## config.mk

```make
export PLATFORM = ihp-sg13g2
export DESIGN_NAME = uart_mmio_ctrl_flat
export DESIGN_NICKNAME = d
export VERILOG_FILES = /design/src/rtl/uart_mmio_ctrl_if.sv /design/src/rtl/uart_mmio_ctrl.sv /design/src/flat_wrapper.sv
export SDC_FILE = /design/constraint.sdc
export NUM_CORES = 1
export LEC_CHECK = 0
export BUFFER_PORTS_ARGS = -buffer_cell sg13g2_buf_4
export CORE_MARGIN = 30
export CORE_UTILIZATION = 35
export CTS_CLUSTER_SIZE = 8
export DETAILED_ROUTE_END_ITERATION = 6
export GPL_ROUTABILITY_DRIVEN = 0
export PLACE_DENSITY = 0.51
export SYNTH_ARGS = -nofsm -noshare
export SYNTH_HDL_FRONTEND = slang
export SYNTH_SLANG_ARGS = --single-unit
```

## constraint.sdc

```tcl
create_clock -name clk -period 3.45 [get_ports clk]
set_clock_uncertainty 0.05 [all_clocks]
set_input_delay 0.5175 -clock clk [delete_from_list [all_inputs] [get_ports clk]]
set_output_delay 0.5175 -clock clk [all_outputs]
set_load 0.01 [all_outputs]
```

## src/rtl/uart_mmio_ctrl_if.sv

```systemverilog
`default_nettype none
// ============================================================================
// Module   : uart_mmio_ctrl_if
// Purpose  : Memory-mapped I/O bus between the pipeline decode stage and the
//            UART controller.
// Signals  : dec_daddr  - data address (0 = UART data, 1 = UART status)
//            dec_mre    - load request
//            dec_mwe    - store request
//            wdata      - store data (bits [7:0] used)
//            rdata      - registered load result
//            io_hit     - request targets this block
//            n_stall    - pipeline advance (0 = freeze)
// Revision : 1.0 - initial release
// ============================================================================
interface uart_mmio_ctrl_if;
  logic [24:0] dec_daddr;
  logic        dec_mre;
  logic        dec_mwe;
  logic [31:0] wdata;
  logic [31:0] rdata;
  logic        io_hit;
  logic        n_stall;

  modport master (
    output dec_daddr, dec_mre, dec_mwe, wdata,
    input  rdata, io_hit, n_stall
  );

  modport slave (
    input  dec_daddr, dec_mre, dec_mwe, wdata,
    output rdata, io_hit, n_stall
  );
endinterface
`default_nettype wire

```

## src/rtl/uart_mmio_ctrl.sv

```systemverilog
`default_nettype none
// ============================================================================
// Module   : uart_mmio_ctrl
// Purpose  : MMIO front end for a UART. Received bytes queue in an RX FIFO
//            and are popped by loads from address 0; stores to address 0
//            queue bytes in a TX FIFO drained by a four-state launcher.
//            Address 1 is a read-only status word.
// Ports    : clk          - clock, rising edge
//            rst_n        - asynchronous active-low reset
//            bus          - MMIO bus (slave modport)
//            rx_data_i    - received byte
//            rx_strobe_i  - one-cycle valid pulse for rx_data_i
//            tx_data_o    - byte to transmit (holds last sent byte)
//            tx_start_o   - one-cycle transmit launch pulse
//            tx_busy_i    - transmitter busy flag
//            rx_overrun_o - sticky RX drop flag, cleared by status read
// Params   : DEPTH        - FIFO entries, power of two in 2..64
// Revision : 1.0 - initial release
// ============================================================================
module uart_mmio_ctrl #(
  parameter int DEPTH = 8
) (
  input  logic                   clk,
  input  logic                   rst_n,
  uart_mmio_ctrl_if.slave        bus,
  input  logic [7:0]             rx_data_i,
  input  logic                   rx_strobe_i,
  output logic [7:0]             tx_data_o,
  output logic                   tx_start_o,
  input  logic                   tx_busy_i,
  output logic                   rx_overrun_o
);

  localparam int AW = $clog2(DEPTH);
  localparam int PW = AW + 1;
  localparam logic [PW-1:0] PTR_ONE = PW'(1);

  typedef enum logic [1:0] {
    ST_IDLE  = 2'd0,
    ST_SEND  = 2'd1,
    ST_ACK   = 2'd2,
    ST_DRAIN = 2'd3
  } tx_state_e;

  // State
  logic [7:0]    rx_mem_q [DEPTH];
  logic [7:0]    tx_mem_q [DEPTH];
  logic [PW-1:0] rx_wr_q, rx_wr_d, rx_rd_q, rx_rd_d;
  logic [PW-1:0] tx_wr_q, tx_wr_d, tx_rd_q, tx_rd_d;
  logic [31:0]   rdata_q, rdata_d;
  logic          rx_overrun_q, rx_overrun_d;
  logic [7:0]    tx_data_q, tx_data_d;
  tx_state_e     state_q, state_d;

  // Decode
  logic w_addr0, w_addr1, w_ld0, w_ld1, w_st0;
  logic w_rx_empty, w_rx_full, w_tx_empty, w_tx_full;
  logic w_rx_pop, w_rx_push, w_rx_drop, w_tx_push, w_tx_pop;
  logic w_unused_wdata;

  assign w_addr0 = (bus.dec_daddr == 25'd0);
  assign w_addr1 = (bus.dec_daddr == 25'd1);
  assign w_ld0   = bus.dec_mre & w_addr0;
  assign w_ld1   = bus.dec_mre & w_addr1;
  // A load takes priority over a simultaneous store.
  assign w_st0   = bus.dec_mwe & ~bus.dec_mre & w_addr0;

  // Pointers carry one extra wrap bit: equal = empty, MSB differs = full.
  assign w_rx_empty = (rx_wr_q == rx_rd_q);
  assign w_rx_full  = (rx_wr_q[AW] != rx_rd_q[AW]) &&
                      (rx_wr_q[AW-1:0] == rx_rd_q[AW-1:0]);
  assign w_tx_empty = (tx_wr_q == tx_rd_q);
  assign w_tx_full  = (tx_wr_q[AW] != tx_rd_q[AW]) &&
                      (tx_wr_q[AW-1:0] == tx_rd_q[AW-1:0]);

  assign bus.io_hit  = (bus.dec_mre | bus.dec_mwe) & (w_addr0 | w_addr1);
  assign bus.n_stall = ~((w_ld0 & w_rx_empty) | (w_st0 & w_tx_full));
  assign bus.rdata   = rdata_q;

  // Emptiness uses registered pointers, so a byte arriving this cycle is
  // never forwarded to a load in the same cycle.
  assign w_rx_pop  = w_ld0 & ~w_rx_empty;
  // A pop in the same cycle frees the slot, so a full FIFO still accepts.
  assign w_rx_push = rx_strobe_i & (~w_rx_full | w_rx_pop);
  assign w_rx_drop = rx_strobe_i & w_rx_full & ~w_rx_pop;
  assign w_tx_push = w_st0 & ~w_tx_full;
  assign w_tx_pop  = (state_q == ST_SEND);

  assign w_unused_wdata = ^bus.wdata[31:8];

  assign tx_data_o    = tx_data_q;
  assign rx_overrun_o = rx_overrun_q;

  // FIFO storage needs no reset; validity is tracked by the pointers.
  always_ff @(posedge clk) begin
    if (w_rx_push) rx_mem_q[rx_wr_q[AW-1:0]] <= rx_data_i;
    if (w_tx_push) tx_mem_q[tx_wr_q[AW-1:0]] <= bus.wdata[7:0];
  end

  // Datapath next-state
  always_comb begin
    rx_wr_d      = rx_wr_q;
    rx_rd_d      = rx_rd_q;
    tx_wr_d      = tx_wr_q;
    tx_rd_d      = tx_rd_q;
    rdata_d      = rdata_q;
    rx_overrun_d = rx_overrun_q;

    if (w_rx_push) rx_wr_d = rx_wr_q + PTR_ONE;
    if (w_rx_pop)  rx_rd_d = rx_rd_q + PTR_ONE;
    if (w_tx_push) tx_wr_d = tx_wr_q + PTR_ONE;
    if (w_tx_pop)  tx_rd_d = tx_rd_q + PTR_ONE;

    if (w_rx_pop) begin
      rdata_d = {24'd0, rx_mem_q[rx_rd_q[AW-1:0]]};
    end else if (w_ld1) begin
      rdata_d = {29'd0, rx_overrun_q, ~w_tx_full, ~w_rx_empty};
    end

    // A drop in the same cycle as a status read keeps the flag set.
    if (w_rx_drop) begin
      rx_overrun_d = 1'b1;
    end else if (w_ld1) begin
      rx_overrun_d = 1'b0;
    end
  end

  // TX launcher next-state and outputs
  always_comb begin
    state_d    = state_q;
    tx_data_d  = tx_data_q;
    tx_start_o = 1'b0;
    case (state_q)
      ST_IDLE: begin
        if (!w_tx_empty && !tx_busy_i) begin
          state_d   = ST_SEND;
          // Capture the head now so tx_data_o is valid during SEND.
          tx_data_d = tx_mem_q[tx_rd_q[AW-1:0]];
        end
      end
      ST_SEND: begin
        tx_start_o = 1'b1;
        state_d    = ST_ACK;
      end
      ST_ACK: begin
        if (tx_busy_i) state_d = ST_DRAIN;
      end
      ST_DRAIN: begin
        if (!tx_busy_i) state_d = ST_IDLE;
      end
      default: state_d = ST_IDLE;
    endcase
  end

  always_ff @(posedge clk or negedge rst_n) begin
    if (!rst_n) begin
      rx_wr_q      <= '0;
      rx_rd_q      <= '0;
      tx_wr_q      <= '0;
      tx_rd_q      <= '0;
      rdata_q      <= '0;
      rx_overrun_q <= 1'b0;
      tx_data_q    <= '0;
      state_q      <= ST_IDLE;
    end else begin
      rx_wr_q      <= rx_wr_d;
      rx_rd_q      <= rx_rd_d;
      tx_wr_q      <= tx_wr_d;
      tx_rd_q      <= tx_rd_d;
      rdata_q      <= rdata_d;
      rx_overrun_q <= rx_overrun_d;
      tx_data_q    <= tx_data_d;
      state_q      <= state_d;
    end
  end

endmodule
`default_nettype wire

```

## src/flat_wrapper.sv

```systemverilog
// flat-port wrapper written by rule: the top's interface ports become plain ports
module uart_mmio_ctrl_flat 
#(
  parameter int DEPTH = 8
)
  (clk, rst_n, rx_data_i, rx_strobe_i, tx_data_o, tx_start_o, tx_busy_i, rx_overrun_o, bus_dec_daddr, bus_dec_mre, bus_dec_mwe, bus_wdata, bus_rdata, bus_io_hit, bus_n_stall);
  uart_mmio_ctrl_if bus_i ();
  input  logic clk;
  input  logic rst_n;
  input  logic [7:0] rx_data_i;
  input  logic rx_strobe_i;
  output logic [7:0] tx_data_o;
  output logic tx_start_o;
  input  logic tx_busy_i;
  output logic rx_overrun_o;
  input wire logic [$bits(bus_i.dec_daddr)-1:0] bus_dec_daddr;
  input wire logic [$bits(bus_i.dec_mre)-1:0] bus_dec_mre;
  input wire logic [$bits(bus_i.dec_mwe)-1:0] bus_dec_mwe;
  input wire logic [$bits(bus_i.wdata)-1:0] bus_wdata;
  output wire logic [$bits(bus_i.rdata)-1:0] bus_rdata;
  output wire logic [$bits(bus_i.io_hit)-1:0] bus_io_hit;
  output wire logic [$bits(bus_i.n_stall)-1:0] bus_n_stall;
  assign bus_i.dec_daddr = bus_dec_daddr;
  assign bus_i.dec_mre = bus_dec_mre;
  assign bus_i.dec_mwe = bus_dec_mwe;
  assign bus_i.wdata = bus_wdata;
  assign bus_rdata = bus_i.rdata;
  assign bus_io_hit = bus_i.io_hit;
  assign bus_n_stall = bus_i.n_stall;
  uart_mmio_ctrl #(.DEPTH(DEPTH)) u_core (.clk(clk), .rst_n(rst_n), .bus(bus_i), .rx_data_i(rx_data_i), .rx_strobe_i(rx_strobe_i), .tx_data_o(tx_data_o), .tx_start_o(tx_start_o), .tx_busy_i(tx_busy_i), .rx_overrun_o(rx_overrun_o));
endmodule
```

---- Yosys cells after proc, flatten, opt, wreduce, memory -nomap -nowiden ----
Memories as Yosys holds them, arrays and structs flattened. A register that Yosys moved wholly into a read port is not among the register bits.
Cells that the tools add are included.
storage, ports and cells
  register bits ........................... 51
  RAM bits ................................ 128
  logic and storage cells ................. 73
  memories kept ........................... 2
memory list
  name             words  bits a word  rd ports  clocked after memory_dff  write ports  RTL line              text
  u_core.rx_mem_q  8      8            1         0                         1            uart_mmio_ctrl.sv:46  logic [7:0] rx_mem_q [DEPTH];
  u_core.tx_mem_q  8      8            1         1                         1            uart_mmio_ctrl.sv:47  logic [7:0] tx_mem_q [DEPTH];
cells by class
  add/subtract/negate cells ............... 4
  eq/ne operators ......................... 13
  mux-type cells .......................... 13
  bitwise gates (word level) .............. 22
  reductions and logical operators ........ 12
operator list
  kind                                                    number
  two-way mux 32 bit                                      2
  == test 25 x 1 -> 1 bit (second input constant)         1
  zero test 25 bit                                        1
  adder 4 x 1 -> 4 bit (second input constant)            4
  bitwise AND 1 bit                                       12
  == test 4 bit                                           2
  case mux 2 bit (4 select lines)                         1
  two-way mux 1 bit                                       7
  == test 3 bit                                           2
  two-way mux 2 bit                                       3
  NOT 1 bit                                               6
  == test 2 bit (second input constant)                   2
  inequality test 2 bit (second input constant)           2
  bitwise OR 1 bit                                        4
  nonzero test 2 bit                                      2
  logical AND 1 bit                                       3
  zero test 1 bit                                         3
  AND reduction 3 bit                                     1
  == test 2 x 1 -> 1 bit (second input constant)          1
  zero test 2 bit                                         1
  inequality test 1 bit                                   2
  inequality test 2 x 1 -> 1 bit (second input constant)  1
  AND reduction 2 bit                                     1

---- Longest topological paths before layout ----
Gate-level depths: netlist of the first run.
  word-level depth ........................ 7
  mapped depth ............................ 8
  gate-level depth less buffers ........... 5

---- Least setup slack after synthesis of the first run ----
No wires, ideal clock.
  path kind ............................... input to register
  start point ............................. input bus_dec_daddr[17]
  end point ............................... memory u_core.tx_mem_q[6][0]
  setup time .............................. 0.118 ns
  data arrival time ....................... 1.536 ns
  required time ........................... 3.282 ns
  slack ................................... 1.746 ns
  stages on the path ...................... 8
  cells stage by stage .................... nor4_2 -> nand4_1 -> buf_4 -> nor4_2 -> buf_8 -> nand4_1 -> buf_4 -> mux2_1
between the ends
  word-level cells in the longest chain between the ends .. 5
ends and longest elaborated chain
  what                                     RTL line              text
  start, declared                          flat_wrapper.sv:16    input wire logic [$bits(bus_i.dec_daddr)-1:0] bus_dec_daddr;
  zero test 25 bit                         uart_mmio_ctrl.sv:61  assign w_addr0 = (bus.dec_daddr == 25'd0);
  bitwise AND 1 bit                        uart_mmio_ctrl.sv:66  assign w_st0 = bus.dec_mwe & ~bus.dec_mre & w_addr0;
  bitwise AND 1 bit                        uart_mmio_ctrl.sv:86  assign w_tx_push = w_st0 & ~w_tx_full;
  two-way mux 1 bit                        uart_mmio_ctrl.sv:97  if (w_tx_push) tx_mem_q[tx_wr_q[AW-1:0]] <= bus.wdata[7:0];
  two-way mux 1 bit (implied by the code)  uart_mmio_ctrl.sv:97
  end, declared                            uart_mmio_ctrl.sv:47
Every way passes these cells.

---- Worst setup path in the final report of the first run ----
  start point ............................. register u_core.rx_rd_q[1]
  end point ............................... output bus_n_stall
between the ends
  word-level cells in the longest chain between the ends .. 4
ends and longest elaborated chain
  what                    RTL line               text
  start, declared         uart_mmio_ctrl.sv:48   logic [PW-1:0] rx_wr_q, rx_wr_d, rx_rd_q, rx_rd_d;
  start signal, assigned  uart_mmio_ctrl.sv:167  rx_rd_q <= rx_rd_d;
  == test 4 bit           uart_mmio_ctrl.sv:69   assign w_rx_empty = (rx_wr_q == rx_rd_q);
  bitwise AND 1 bit       uart_mmio_ctrl.sv:77   assign bus.n_stall = ~((w_ld0 & w_rx_empty) | (w_st0 & w_tx_full));
  bitwise OR 1 bit        uart_mmio_ctrl.sv:77
  NOT 1 bit               uart_mmio_ctrl.sv:77
  end, declared           flat_wrapper.sv:22     output wire logic [$bits(bus_i.n_stall)-1:0] bus_n_stall;
Every way passes these cells.

==> impl_summary.log, run 1 <==
[metrics] final instance count without filler cells: 811
[metrics] Core Rows: 53
[metrics] clock root buffer master: sg13g2_buf_8
[metrics] data arrival time of the critical path: 1590 ps
[metrics] initial core utilization: 0.352
[metrics] max frequency: 463 MHz
[metrics] latest clock arrival within the worst-skew pair: 380 ps
[metrics] Metal3 wirelength from detailed routing: 13.4 mm
[metrics] Port Buffers: 66
[metrics] number of global-route vias before repair: 5266
[metrics] capture endpoint of the worst hold path: u_core.state_q[1]
[metrics] sum of routed wire segments on Metal2: 13.0 mm
[metrics] maximum number of pins on one net before global-route repair: 17
[metrics] clock sink count: 163
[metrics] xor-xnor portion of the synthesized cell area: 0.0256
[metrics] maximum level of the CTS H-tree: 5
[metrics] path class of the lowest-slack min-delay path: flip-flop to flip-flop
[metrics] proportion of layout cells with a drive suffix above 1: 0.155
[metrics] instance area at placement: 15800 sq um
[metrics] transition at the pin with the smallest max-transition slack: 422 ps
[metrics] die footprint: 68200 sq um
[metrics] relative slew slack: 0.832
[metrics] Worst Min Path Start: u_core.state_q[0]
[metrics] HPWL Detailed: 19.8 mm
[metrics] area overhead of the layout relative to synthesis: 22.0%
[metrics] design area: 17300 sq um
[metrics] commonest non-fill, non-tap cell in the layout: sg13g2_dfrbpq_1
[metrics] power per cell area: 364 nW/um^2
[metrics] Total Routing Usage GR: 0.0516
[metrics] aggregate routed wire length: 26.5 mm
[metrics] Final Critical Period: 2160 ps
[metrics] Setup crit end kind: output pin
[metrics] max_cap viols: 0
[metrics] post-route fraction of the period consumed by the critical path: 0.626
[metrics] top library cells by usage in the layout, fill and taps aside: 163 x sg13g2_dfrbpq_1, 130 x sg13g2_mux2_1, 128 x sg13g2_tiehi
[metrics] result of the run: finished, violations left
[metrics] kind of critical path: flip-flop to output pin
[metrics] initial antenna violation count: 0
[metrics] setup repair after global routing missed its margin: no
[metrics] routed length per instance: 32.7 microns
[metrics] average size of a mapped cell: 24.3 sq um
[metrics] post-route DRC violation count: 0
[metrics] wire length of the first global-routing pass: 39.9 mm
[metrics] length of routed Metal4 wiring: 200 microns
[metrics] VDD IR-drop max: 4.53 mV
[metrics] number of failing setup endpoints in the final timing report: 0
[metrics] complex-gate fraction of the synthesized area: 0.0264
[metrics] number of vias per cell after detailed routing: 5.85
[metrics] post-cts sizing count: 0
[metrics] flip-flop and latch count after synthesis: 163
[metrics] Final Util: 0.430
[metrics] # Post-CTS Setup Buffers: 0
[metrics] area of the mapped netlist: 14200 sq um
[metrics] drt first-iter violations: 196
[metrics] core area: 40200 sq um
[metrics] floorplan die width: 261 microns
[metrics] cell count after synthesis: 584
[metrics] Max FO, Critical Path: 8
[metrics] Detail Route Antenna Nets: 0
[metrics] max-fanout violation count: 1
[metrics] top-level I/O count: 115
[metrics] final number of hold-violating endpoints: 0
[metrics] count of inserted tapcells: 0
[metrics] Setup TNS: 0 ps
[metrics] launch point of the worst reg-to-reg path: u_core.rx_rd_q[1]
[metrics] Diodes inserted: 0
[metrics] worst hold stages: 1
[metrics] register clock-pin slew on the reported worst setup and hold paths: 20 ps
[metrics] nets@finish: 881
[metrics] post-synthesis sequential area ratio: 0.564
[metrics] vertical die dimension: 261 microns
[metrics] count of different cell masters after synthesis: 33
[metrics] vias after detailed routing: 4748
[metrics] number of hold buffers added after CTS: 0
[metrics] share of cell area taken by muxes after synthesis: 0.253
[metrics] dominant combinational cell family by area after synthesis: multiplexers
[metrics] TritonCTS clock tree: done
[metrics] first-pass iteration count of the detailed router: 4
[metrics] number of pins exceeding their max-slew limit in the final report: 0
[metrics] startpoint type of the worst setup path: flip-flop
[metrics] R2R cell count: 7
[metrics] leakage power of the design: 1560 nW
[metrics] required time reported for the critical path endpoint: 2880 ps
[metrics] minimum setup slack among reg-to-reg paths: 1490 ps
[metrics] violated checks: fanout limit
[metrics] # placed instances: 759
[metrics] yosys warns: 1
[metrics] number of CTS-inserted buffers: 49
[metrics] Worst R2R End: u_core.rx_mem_q[0][2]
[metrics] Design Power: 6.30 mW
[metrics] maximum clock insertion buffer count: 3
[metrics] simple-gate portion of the synthesized area: 0.0758
[metrics] aggregate global routing overflow: 0
-- cell usage after synthesis, drive strengths merged --
| master | number | share of area |
|---|---|---|
| nand3b | 1 | 0.00090 |
| nor2b | 20 | 0.013 |
| or4 | 2 | 0.0020 |
| inv | 4 | 0.0017 |
| mux4 | 32 | 0.086 |
| or3 | 1 | 0.00090 |
| o21ai | 20 | 0.013 |
| nand3 | 20 | 0.013 |
| tielo | 1 | 0.00051 |
| a21o | 2 | 0.0018 |
| nand2b | 4 | 0.0026 |
| dfrbpq | 163 | 0.56 |
| buf | 82 | 0.053 |
| tiehi | 1 | 0.00051 |
| and2 | 1 | 0.00064 |
| nor3 | 3 | 0.0024 |
| xnor2 | 15 | 0.015 |
| nand2 | 20 | 0.011 |
| a21oi | 16 | 0.010 |
| a22oi | 2 | 0.0015 |
| nor2 | 9 | 0.0046 |
| xor2 | 10 | 0.010 |
| and4 | 1 | 0.0010 |
| mux2 | 130 | 0.17 |
| nor4 | 12 | 0.015 |
| nand4 | 12 | 0.0092 |
-- cells by family after synthesis --
family	count (synthesis)
buffers and inverters	86
and+or+nand+nor	106
muxes	162
DFF	163
other	2
AOI/OAI and AO/OA	40
xor gates and xnor gates	25
-- per-stage QoR --
step	worst slack, ps	hold slack, ps
detailed placement	980	227
floorplan	1750	209
finish	1290	234
global route	1210	195
global placement	1010	220
CTS	1270	234
-- how the worst max path moves through the flow --
stage	from	end	slack (ps)	depth (start not counted)
final	u_core.rx_rd_q[1]	bus_n_stall	1290	5
after global routing	u_core.rx_rd_q[1]	bus_n_stall	1210	5
after CTS	u_core.rx_rd_q[1]	bus_n_stall	1270	5
after detailed placement	bus_dec_daddr[8]	u_core.tx_mem_q[7][3]	980	9
after global placement	bus_dec_daddr[8]	u_core.tx_mem_q[7][7]	1010	9
after floorplan	bus_dec_daddr[17]	u_core.tx_mem_q[6][0]	1750	8
-- critical path: stages (launching register included) --
cell             delay, ps
sg13g2_dfrbpq_1        350
sg13g2_xor2_1          190
sg13g2_nor4_2          300
sg13g2_a22oi_1         130
sg13g2_or4_1           170
sg13g2_buf_4            90
-- state kept, by name, indices dropped and copies added (netlist names) --
| signal | flops |
|---|---|
| u_core.rx_mem_q | 64 |
| u_core.bus.rdata | 8 |
| u_core.tx_wr_q | 4 |
| u_core.rx_overrun_o | 1 |
| u_core.tx_data_o | 8 |
| u_core.tx_rd_q | 4 |
| u_core.state_q | 2 |
| u_core.rx_rd_q | 4 |
| u_core.rx_wr_q | 4 |
| u_core.tx_mem_q | 64 |
-- metal layers --
layer   up-vias  track usage  part of all wire
Metal1     2526            -                 -
Metal2     2175        0.112              0.49
Metal3       43       0.0946              0.50
Metal4        4      0.00100            0.0075
Metal5        -            0           0.00057
-- where the power goes --
| group | internal, mW | switching (mW) |
|---|---|---|
| sequential | 3.15 | 0.179 |
| combinational | 0.618 | 0.358 |
| clock | 1.38 | 0.617 |
| total | 5.14 | 1.15 |
-- cell type report --
cell class              count  area, sq um
clock buffers              49         1500
clock inverters             3         16.3
flip-flops and latches    163         7990
repair buffers            107         1260
multi-input cells         333         5390
inverters                   4         23.6
tie cells                 152         1100
fillers                  2295        22900
Note: power is estimated with default switching activity, not from simulation.
==> run 2: changes to the inputs <==
ABC_AREA = 1   (was default)
PLACE_DENSITY = 0.5   (was 0.51)
clock period = 2.05 ns   (was 3.45 ns; I/O delays follow)
==> run 2 against run 1 <==
The flow still finishes with violations (fanout limit); die area up 5.7%; global-route usage up 1.1 points; total power up 70%; register-to-register slack worse by 1100 ps; count of clock-buffer cells in the layout unchanged; area after synthesis up 7.4%; final cell count up 53%; wire length up 27%; sequential power up 67%; critical path type unchanged; largest power group unchanged.
==> impl_summary.log, run 2 <==
[metrics] share of power burned in combinational logic: 0.170
[metrics] aggregate global routing overflow: 0
[metrics] Final Util: 0.432
[metrics] share of the synthesized area in the top cell type: 0.525
[metrics] aggregate routed wire length: 33.8 mm
[metrics] Diodes inserted: 0
[metrics] dpl ws: 114 ps
[metrics] R2R cell count: 9
[metrics] number of pins exceeding their max-slew limit in the final report: 0
[metrics] path class of the lowest-slack min-delay path: input pin to flip-flop
[metrics] first-pass iteration count of the detailed router: 4
[metrics] setup repair after global routing missed its margin: no
[metrics] post-synthesis sequential area ratio: 0.525
[metrics] proportion of layout cells with a drive suffix above 1: 0.179
[metrics] largest delay contributor family on the critical path: simple AND/OR/NAND/NOR gates
[metrics] leakage power of the design: 1620 nW
[metrics] yosys warns: 1
[metrics] Max FO, Critical Path: 7
[metrics] flip-flop and latch count after synthesis: 163
[metrics] Design Power: 10.7 mW
[metrics] clock root buffer master: sg13g2_buf_8
[metrics] Switch Pwr: 2.43 mW
[metrics] combined buffer and inverter count along the critical path: 2
[metrics] Total Routing Usage GR: 0.0626
[metrics] register clock-pin slew on the reported worst setup and hold paths: 30 ps
[metrics] power per cell area: 575 nW/um^2
[metrics] maximum clock insertion buffer count: 3
[metrics] number of hold buffers added after CTS: 0
[metrics] max-fanout violation count: 1
[metrics] TritonCTS clock tree: done
[metrics] transition at the pin with the smallest max-transition slack: 346 ps
[metrics] max_cap viols: 0
[metrics] kind of critical path: flip-flop to output pin
[metrics] post-route DRC violation count: 0
[metrics] cell with the largest stage delay on the worst path: sg13g2_dfrbpq_1
[metrics] drt first-iter violations: 294
[metrics] number of inserted filler cells in the final layout: 2688
[metrics] core area: 43200 sq um
[metrics] final number of hold-violating endpoints: 0
[metrics] area leader, netlist: sg13g2_dfrbpq_1
[metrics] violated checks: fanout limit
[metrics] sw frac: 0.226
[metrics] clock sink count: 163
[metrics] launch point of the worst reg-to-reg path: u_core.rx_rd_q[0]
[metrics] top library cells by usage in the layout, fill and taps aside: 172 x sg13g2_nand2_1, 163 x sg13g2_dfrbpq_1, 128 x sg13g2_tiehi
[metrics] fraction of power consumed by the clock network: 0.315
[metrics] data arrival time of the critical path: 1350 ps
[metrics] floorplan die width: 269 microns
[metrics] number of CTS-inserted buffers: 49
[metrics] Detail Route Antenna Nets: 0
[metrics] HPWL Detailed: 26.3 mm
[metrics] count of inserted tapcells: 0
[metrics] number of vias per cell after detailed routing: 5.52
[metrics] commonest non-fill, non-tap cell in the layout: sg13g2_nand2_1
[metrics] internal power: 8.30 mW
[metrics] setup slack of the critical path after layout: 338 ps
[metrics] crit path cell chain: buf_1 > xnor2_1 > nand3_1 > nor2_1 > a21oi_1 > buf_4
[metrics] post-route fraction of the period consumed by the critical path: 0.835
[metrics] vertical die dimension: 269 microns
[metrics] latest clock arrival within the worst-skew pair: 370 ps
[metrics] number of stages on the worst setup path: 6
[metrics] routed length per instance: 27.2 microns
[metrics] Worst R2R End: u_core.rx_mem_q[7][4]
[metrics] Port Buffers: 66
[metrics] Worst Hold Margin: 77.7 ps
[metrics] minimum setup slack among reg-to-reg paths: 360 ps
[metrics] synth top area cells: sg13g2_dfrbpq_1 52%, sg13g2_nand2_1 8.2%, sg13g2_o21ai_1 5.9%
[metrics] initial core utilization: 0.352
[metrics] die footprint: 72100 sq um
[metrics] Setup TNS: 0 ps
[metrics] power share of the sequential group: 0.515
[metrics] area of the mapped netlist: 15200 sq um
[metrics] area overhead of the layout relative to synthesis: 22.7%
[metrics] critical path endpoint: bus_n_stall
[metrics] result of the run: finished, violations left
[metrics] required time reported for the critical path endpoint: 1690 ps
[metrics] startpoint type of the worst setup path: flip-flop
[metrics] number of global-route vias before repair: 7418
[metrics] number of failing setup endpoints in the final timing report: 0
[metrics] max frequency: 584 MHz
[metrics] average size of a mapped cell: 15.8 sq um
[metrics] maximum number of pins on one net before global-route repair: 17
[metrics] relative slew slack: 0.862
[metrics] wire length of the first global-routing pass: 51.7 mm
[metrics] Final Critical Period: 1710 ps
[metrics] post-cts sizing count: 0
[metrics] start point of the critical path: u_core.rx_rd_q[0]
[metrics] Setup crit end kind: output pin
[metrics] delay contributed by the slowest stage of the critical path: 250 ps
[metrics] most frequently used flop master after synthesis: sg13g2_dfrbpq_1
[metrics] count of different cell masters after synthesis: 30
[metrics] VDD IR-drop max: 18.8 mV
[metrics] vias after detailed routing: 6850
[metrics] nets@finish: 1311
[metrics] # Post-CTS Setup Buffers: 0
[metrics] initial antenna violation count: 0
[metrics] cell count after synthesis: 965
[metrics] maximum level of the CTS H-tree: 5
[metrics] most frequently used cell type in the post-synthesis netlist: sg13g2_nand2_1
[metrics] top-level I/O count: 115
[metrics] Core Rows: 55
[metrics] leading cell types by count after synthesis: 172 x sg13g2_nand2_1, 163 x sg13g2_dfrbpq_1, 99 x sg13g2_o21ai_1
[run 2: cell count changes in the layout (fill, tap and decap cells not counted), sizes merged, moves of 13 or more]
cell,previous run,this run
nand2,20,249
nor2,9,50
o21ai,20,99
inv,7,67
mux2,130,5
nor2b,20,5
buf,156,208
mux4,32,0
nand4,12,45
nand3,20,80
nand2b,4,34
a221oi,0,13
[run 2: metrics by stage]
stage                     cell area [sq um]  cells
after floorplan                       16300   1115
after global placement                17200   1189
after detailed placement              17200   1189
after CTS                             18700   1241
after global routing                  18700   1241
final                                 18700   1241
[run 2: cell families after synthesis]
| kind of cell | count (synthesis) | synth area share |
|---|---|---|
| AND/OR/NAND/NOR | 482 | 0.280 |
| flip-flops | 163 | 0.525 |
| buffers and inverters | 149 | 0.0776 |
| AO/OA/AOI/OAI | 148 | 0.0955 |
| XOR/XNOR | 16 | 0.0153 |
| multiplexers | 5 | 0.00596 |
| other | 2 | 0.000954 |
[run 2: layout make-up]
class                   instances  area, sq um  share of cell area
repair buffers                159         1670              0.0897
clock inverters                 3         16.3            0.000875
multi-input cells             651         6040               0.323
inverters                      64          350              0.0188
tie cells                     152         1100              0.0591
clock buffers                  49         1500              0.0806
flip-flops and latches        163         7990               0.428
[run 2: layer usage]
metal   routed length [microns]  part of all wire  global-route usage  vias to the layer above
Metal5                        6           0.00018                   0                        -
Metal4                      342             0.010                   0                        2
Metal3                    17600              0.52               0.118                       55
Metal2                    15900              0.47               0.134                     3086
Metal1                        -                 -                   -                     3707
[run 2: power by group through the flow]
stage | clock, mW | sequential (mW) | combinational, mW
floorplan | 0 | 5.46 | 1.24
global placement | 0 | 5.56 | 1.82
detailed placement | 0 | 5.57 | 1.84
CTS | 3.43 | 5.53 | 1.84
global route | 3.58 | 5.58 | 2.07
finish | 3.38 | 5.53 | 1.82
[run 2: worst min path at each step]
stage	slack (ps)	end	cells after the start	from
4_1_cts	60	u_core.rx_mem_q[7][6]	3	rx_data_i[6]
5_1_grt	60	u_core.bus.rdata[0]	1	rst_n
3_3_place_gp	220	u_core.tx_mem_q[5][1]	2	u_core.tx_mem_q[5][1]
6_report	80	u_core.rx_mem_q[7][6]	3	rx_data_i[6]
3_5_place_dp	230	u_core.tx_mem_q[5][1]	2	u_core.tx_mem_q[5][1]
2_1_floorplan	210	u_core.rx_rd_q[3]	1	u_core.rx_rd_q[3]
[run 2: worst register-to-register path: cells and delay by family, from the launching register on]
| kind | cells | stage delay (ps) |
|---|---|---|
| compound gates | 1 | 270 |
| xor+xnor | 1 | 80 |
| buf+inv | 3 | 570 |
| flops | 1 | 250 |
| simple gates | 4 | 330 |
==> run 3: changes to the inputs <==
clock period = 1.6 ns   (was 2.05 ns; I/O delays follow)
==> run 3 against run 2 <==
The run still ends with fanout limit unresolved; die area is the same; global-route usage barely moved; design area up 2.6%; count of clock-buffer cells in the layout unchanged; clock power rose by 29%; utilization rose by 1.1 points; sequential power up 28%; critical path depth is 1 higher; critical endpoint unchanged; largest cell class unchanged; highest routed layer unchanged.
==> impl_summary.log, run 3 (synthesis gave the netlist of run 2 again) <==
[metrics] result of the run: finished, violations left
[metrics] violated checks: fanout limit
[metrics] number of CTS-inserted buffers: 49
[metrics] initial core utilization: 0.352
[metrics] clock sink count: 163
[metrics] commonest non-fill, non-tap cell in the layout: sg13g2_nand2_1
[metrics] Design Power: 13.9 mW
[metrics] proportion of layout cells with a drive suffix above 1: 0.206
[metrics] startpoint type of the worst setup path: flip-flop
[metrics] aggregate global routing overflow: 0
[metrics] Final Critical Period: 1470 ps
[metrics] power per cell area: 725 nW/um^2
[metrics] routed length per instance: 26.7 microns
[metrics] number of pins exceeding their max-slew limit in the final report: 0
[metrics] number of vias per cell after detailed routing: 5.47
[metrics] Total Routing Usage GR: 0.0622
[metrics] max_cap viols: 0
[metrics] HPWL Detailed: 26.4 mm
[metrics] R2R cell count: 6
[metrics] Detail Route Antenna Nets: 0
[metrics] initial antenna violation count: 0
[metrics] max-fanout violation count: 1
[metrics] transition at the pin with the smallest max-transition slack: 258 ps
[metrics] Setup crit end kind: output pin
[metrics] maximum number of pins on one net before global-route repair: 17
[metrics] Core Rows: 55
[metrics] maximum level of the CTS H-tree: 5
[metrics] clock root buffer master: sg13g2_buf_8
[metrics] drt first-iter violations: 239
[metrics] Diodes inserted: 0
[metrics] dpl ws: -23.9 ps
[metrics] worst hold stages: 3
[metrics] first-pass iteration count of the detailed router: 4
[metrics] max frequency: 679 MHz
[metrics] data arrival time of the critical path: 1180 ps
[metrics] setup slack of the critical path after layout: 127 ps
[metrics] leakage power of the design: 1600 nW
[metrics] launch point of the worst reg-to-reg path: u_core.rx_wr_q[2]
[metrics] number of global-route vias before repair: 7411
[metrics] wire length of the first global-routing pass: 51.3 mm
[metrics] critical path endpoint: bus_n_stall
[metrics] latest clock arrival within the worst-skew pair: 370 ps
[metrics] maximum clock insertion buffer count: 3
[metrics] area overhead of the layout relative to synthesis: 25.9%
[metrics] die footprint: 72100 sq um
[metrics] core area: 43200 sq um
[metrics] post-route DRC violation count: 0
[metrics] start point of the critical path: u_core.tx_wr_q[1]
[metrics] top-level I/O count: 115
[metrics] Max FO, Critical Path: 7
[metrics] Final Util: 0.444
[metrics] post-route fraction of the period consumed by the critical path: 0.920
[metrics] register clock-pin slew on the reported worst setup and hold paths: 30 ps
[metrics] minimum setup slack among reg-to-reg paths: 240 ps
[metrics] VDD IR-drop max: 17.0 mV
[metrics] path class of the lowest-slack min-delay path: input pin to flip-flop
[metrics] count of inserted tapcells: 0
[metrics] TritonCTS clock tree: done
[metrics] aggregate routed wire length: 33.7 mm
[metrics] kind of critical path: flip-flop to output pin
[metrics] top library cells by usage in the layout, fill and taps aside: 171 x sg13g2_nand2_1, 159 x sg13g2_dfrbpq_1, 128 x sg13g2_tiehi
[metrics] Worst R2R End: u_core.rx_mem_q[7][1]
[metrics] floorplan die width: 269 microns
[metrics] Port Buffers: 66
[metrics] nets@finish: 1334
[metrics] final number of hold-violating endpoints: 0
[metrics] setup repair after global routing missed its margin: no
[metrics] vertical die dimension: 269 microns
[metrics] required time reported for the critical path endpoint: 1310 ps
[metrics] vias after detailed routing: 6912
[metrics] relative slew slack: 0.897
[metrics] number of failing setup endpoints in the final timing report: 0
==> run 3: cell types whose count changed in the layout (fill, tap and decap cells not counted), sizes merged <==
cell         delta
buf            +15
dlygate4sd3     +8
==> run 3: final cells by class <==
type                    count  area, sq um
fillers                  2679        24000
flip-flops and latches    163         7990
multi-input cells         651         6050
repair buffers            182         2150
clock buffers              49         1500
tie cells                 152         1100
inverters                  64          350
clock inverters             3         16.3
==> run 3: power breakdown <==
group / internal, mW / switching, mW
sequential: 6.74 / 0.323
combinational: 1.02 / 1.45
clock: 2.97 / 1.39
total: 10.7 / 3.16
==> run 3: metal layers <==
layer | GRT usage | wire length (microns) | up-vias | share of wire
Metal5 | 0 | 16 | - | 0.00047
Metal4 | 0 | 290 | 2 | 0.0086
Metal3 | 0.120 | 17600 | 59 | 0.52
Metal2 | 0.130 | 15800 | 3096 | 0.47
Metal1 | - | - | 3755 | -
==> run 3: critical path: stages, from the launching register on <==
cell and delay (ps):
sg13g2_dfrbpq_2 250, sg13g2_xnor2_1 110, sg13g2_nand2_1 70, sg13g2_nor2_1 80, sg13g2_nand2_2 80, sg13g2_nor2_1 80
sg13g2_a21oi_1 50, sg13g2_buf_4 90
==> run 3: through the flow <==
step | hold WS, ps | cell area [sq um] | cells | setup TNS (ps)
floorplan | 214 | 16300 | 1115 | 0
global placement | 224 | 17500 | 1204 | -116
detailed placement | 227 | 17500 | 1204 | -31.9
CTS | 2.05 | 19100 | 1262 | 0
global route | 2.45 | 19200 | 1264 | 0
finish | 27.4 | 19200 | 1264 | 0
==> run 3: worst min-delay path by stage <==
stage	start	end	slack (ps)
after CTS	rx_data_i[2]	u_core.rx_mem_q[6][2]	2
after floorplan	u_core.rx_rd_q[3]	u_core.rx_rd_q[3]	210
after detailed placement	u_core.tx_mem_q[5][1]	u_core.tx_mem_q[5][1]	230
after global placement	u_core.tx_mem_q[4][1]	u_core.tx_mem_q[4][1]	220
final	bus_wdata[6]	u_core.tx_mem_q[6][6]	30
after global routing	rst_n	u_core.rx_overrun_o	2
==> run 3: repair_timing <==
action / CTS / global route
setup buffers: 0 / 0
hold buffers: 6 / 2
hold endpoints to repair: 16 / 3
endpoints found under the setup margin: 1 / 1
resized for setup: 1 / 5
cloned: 0 / 0
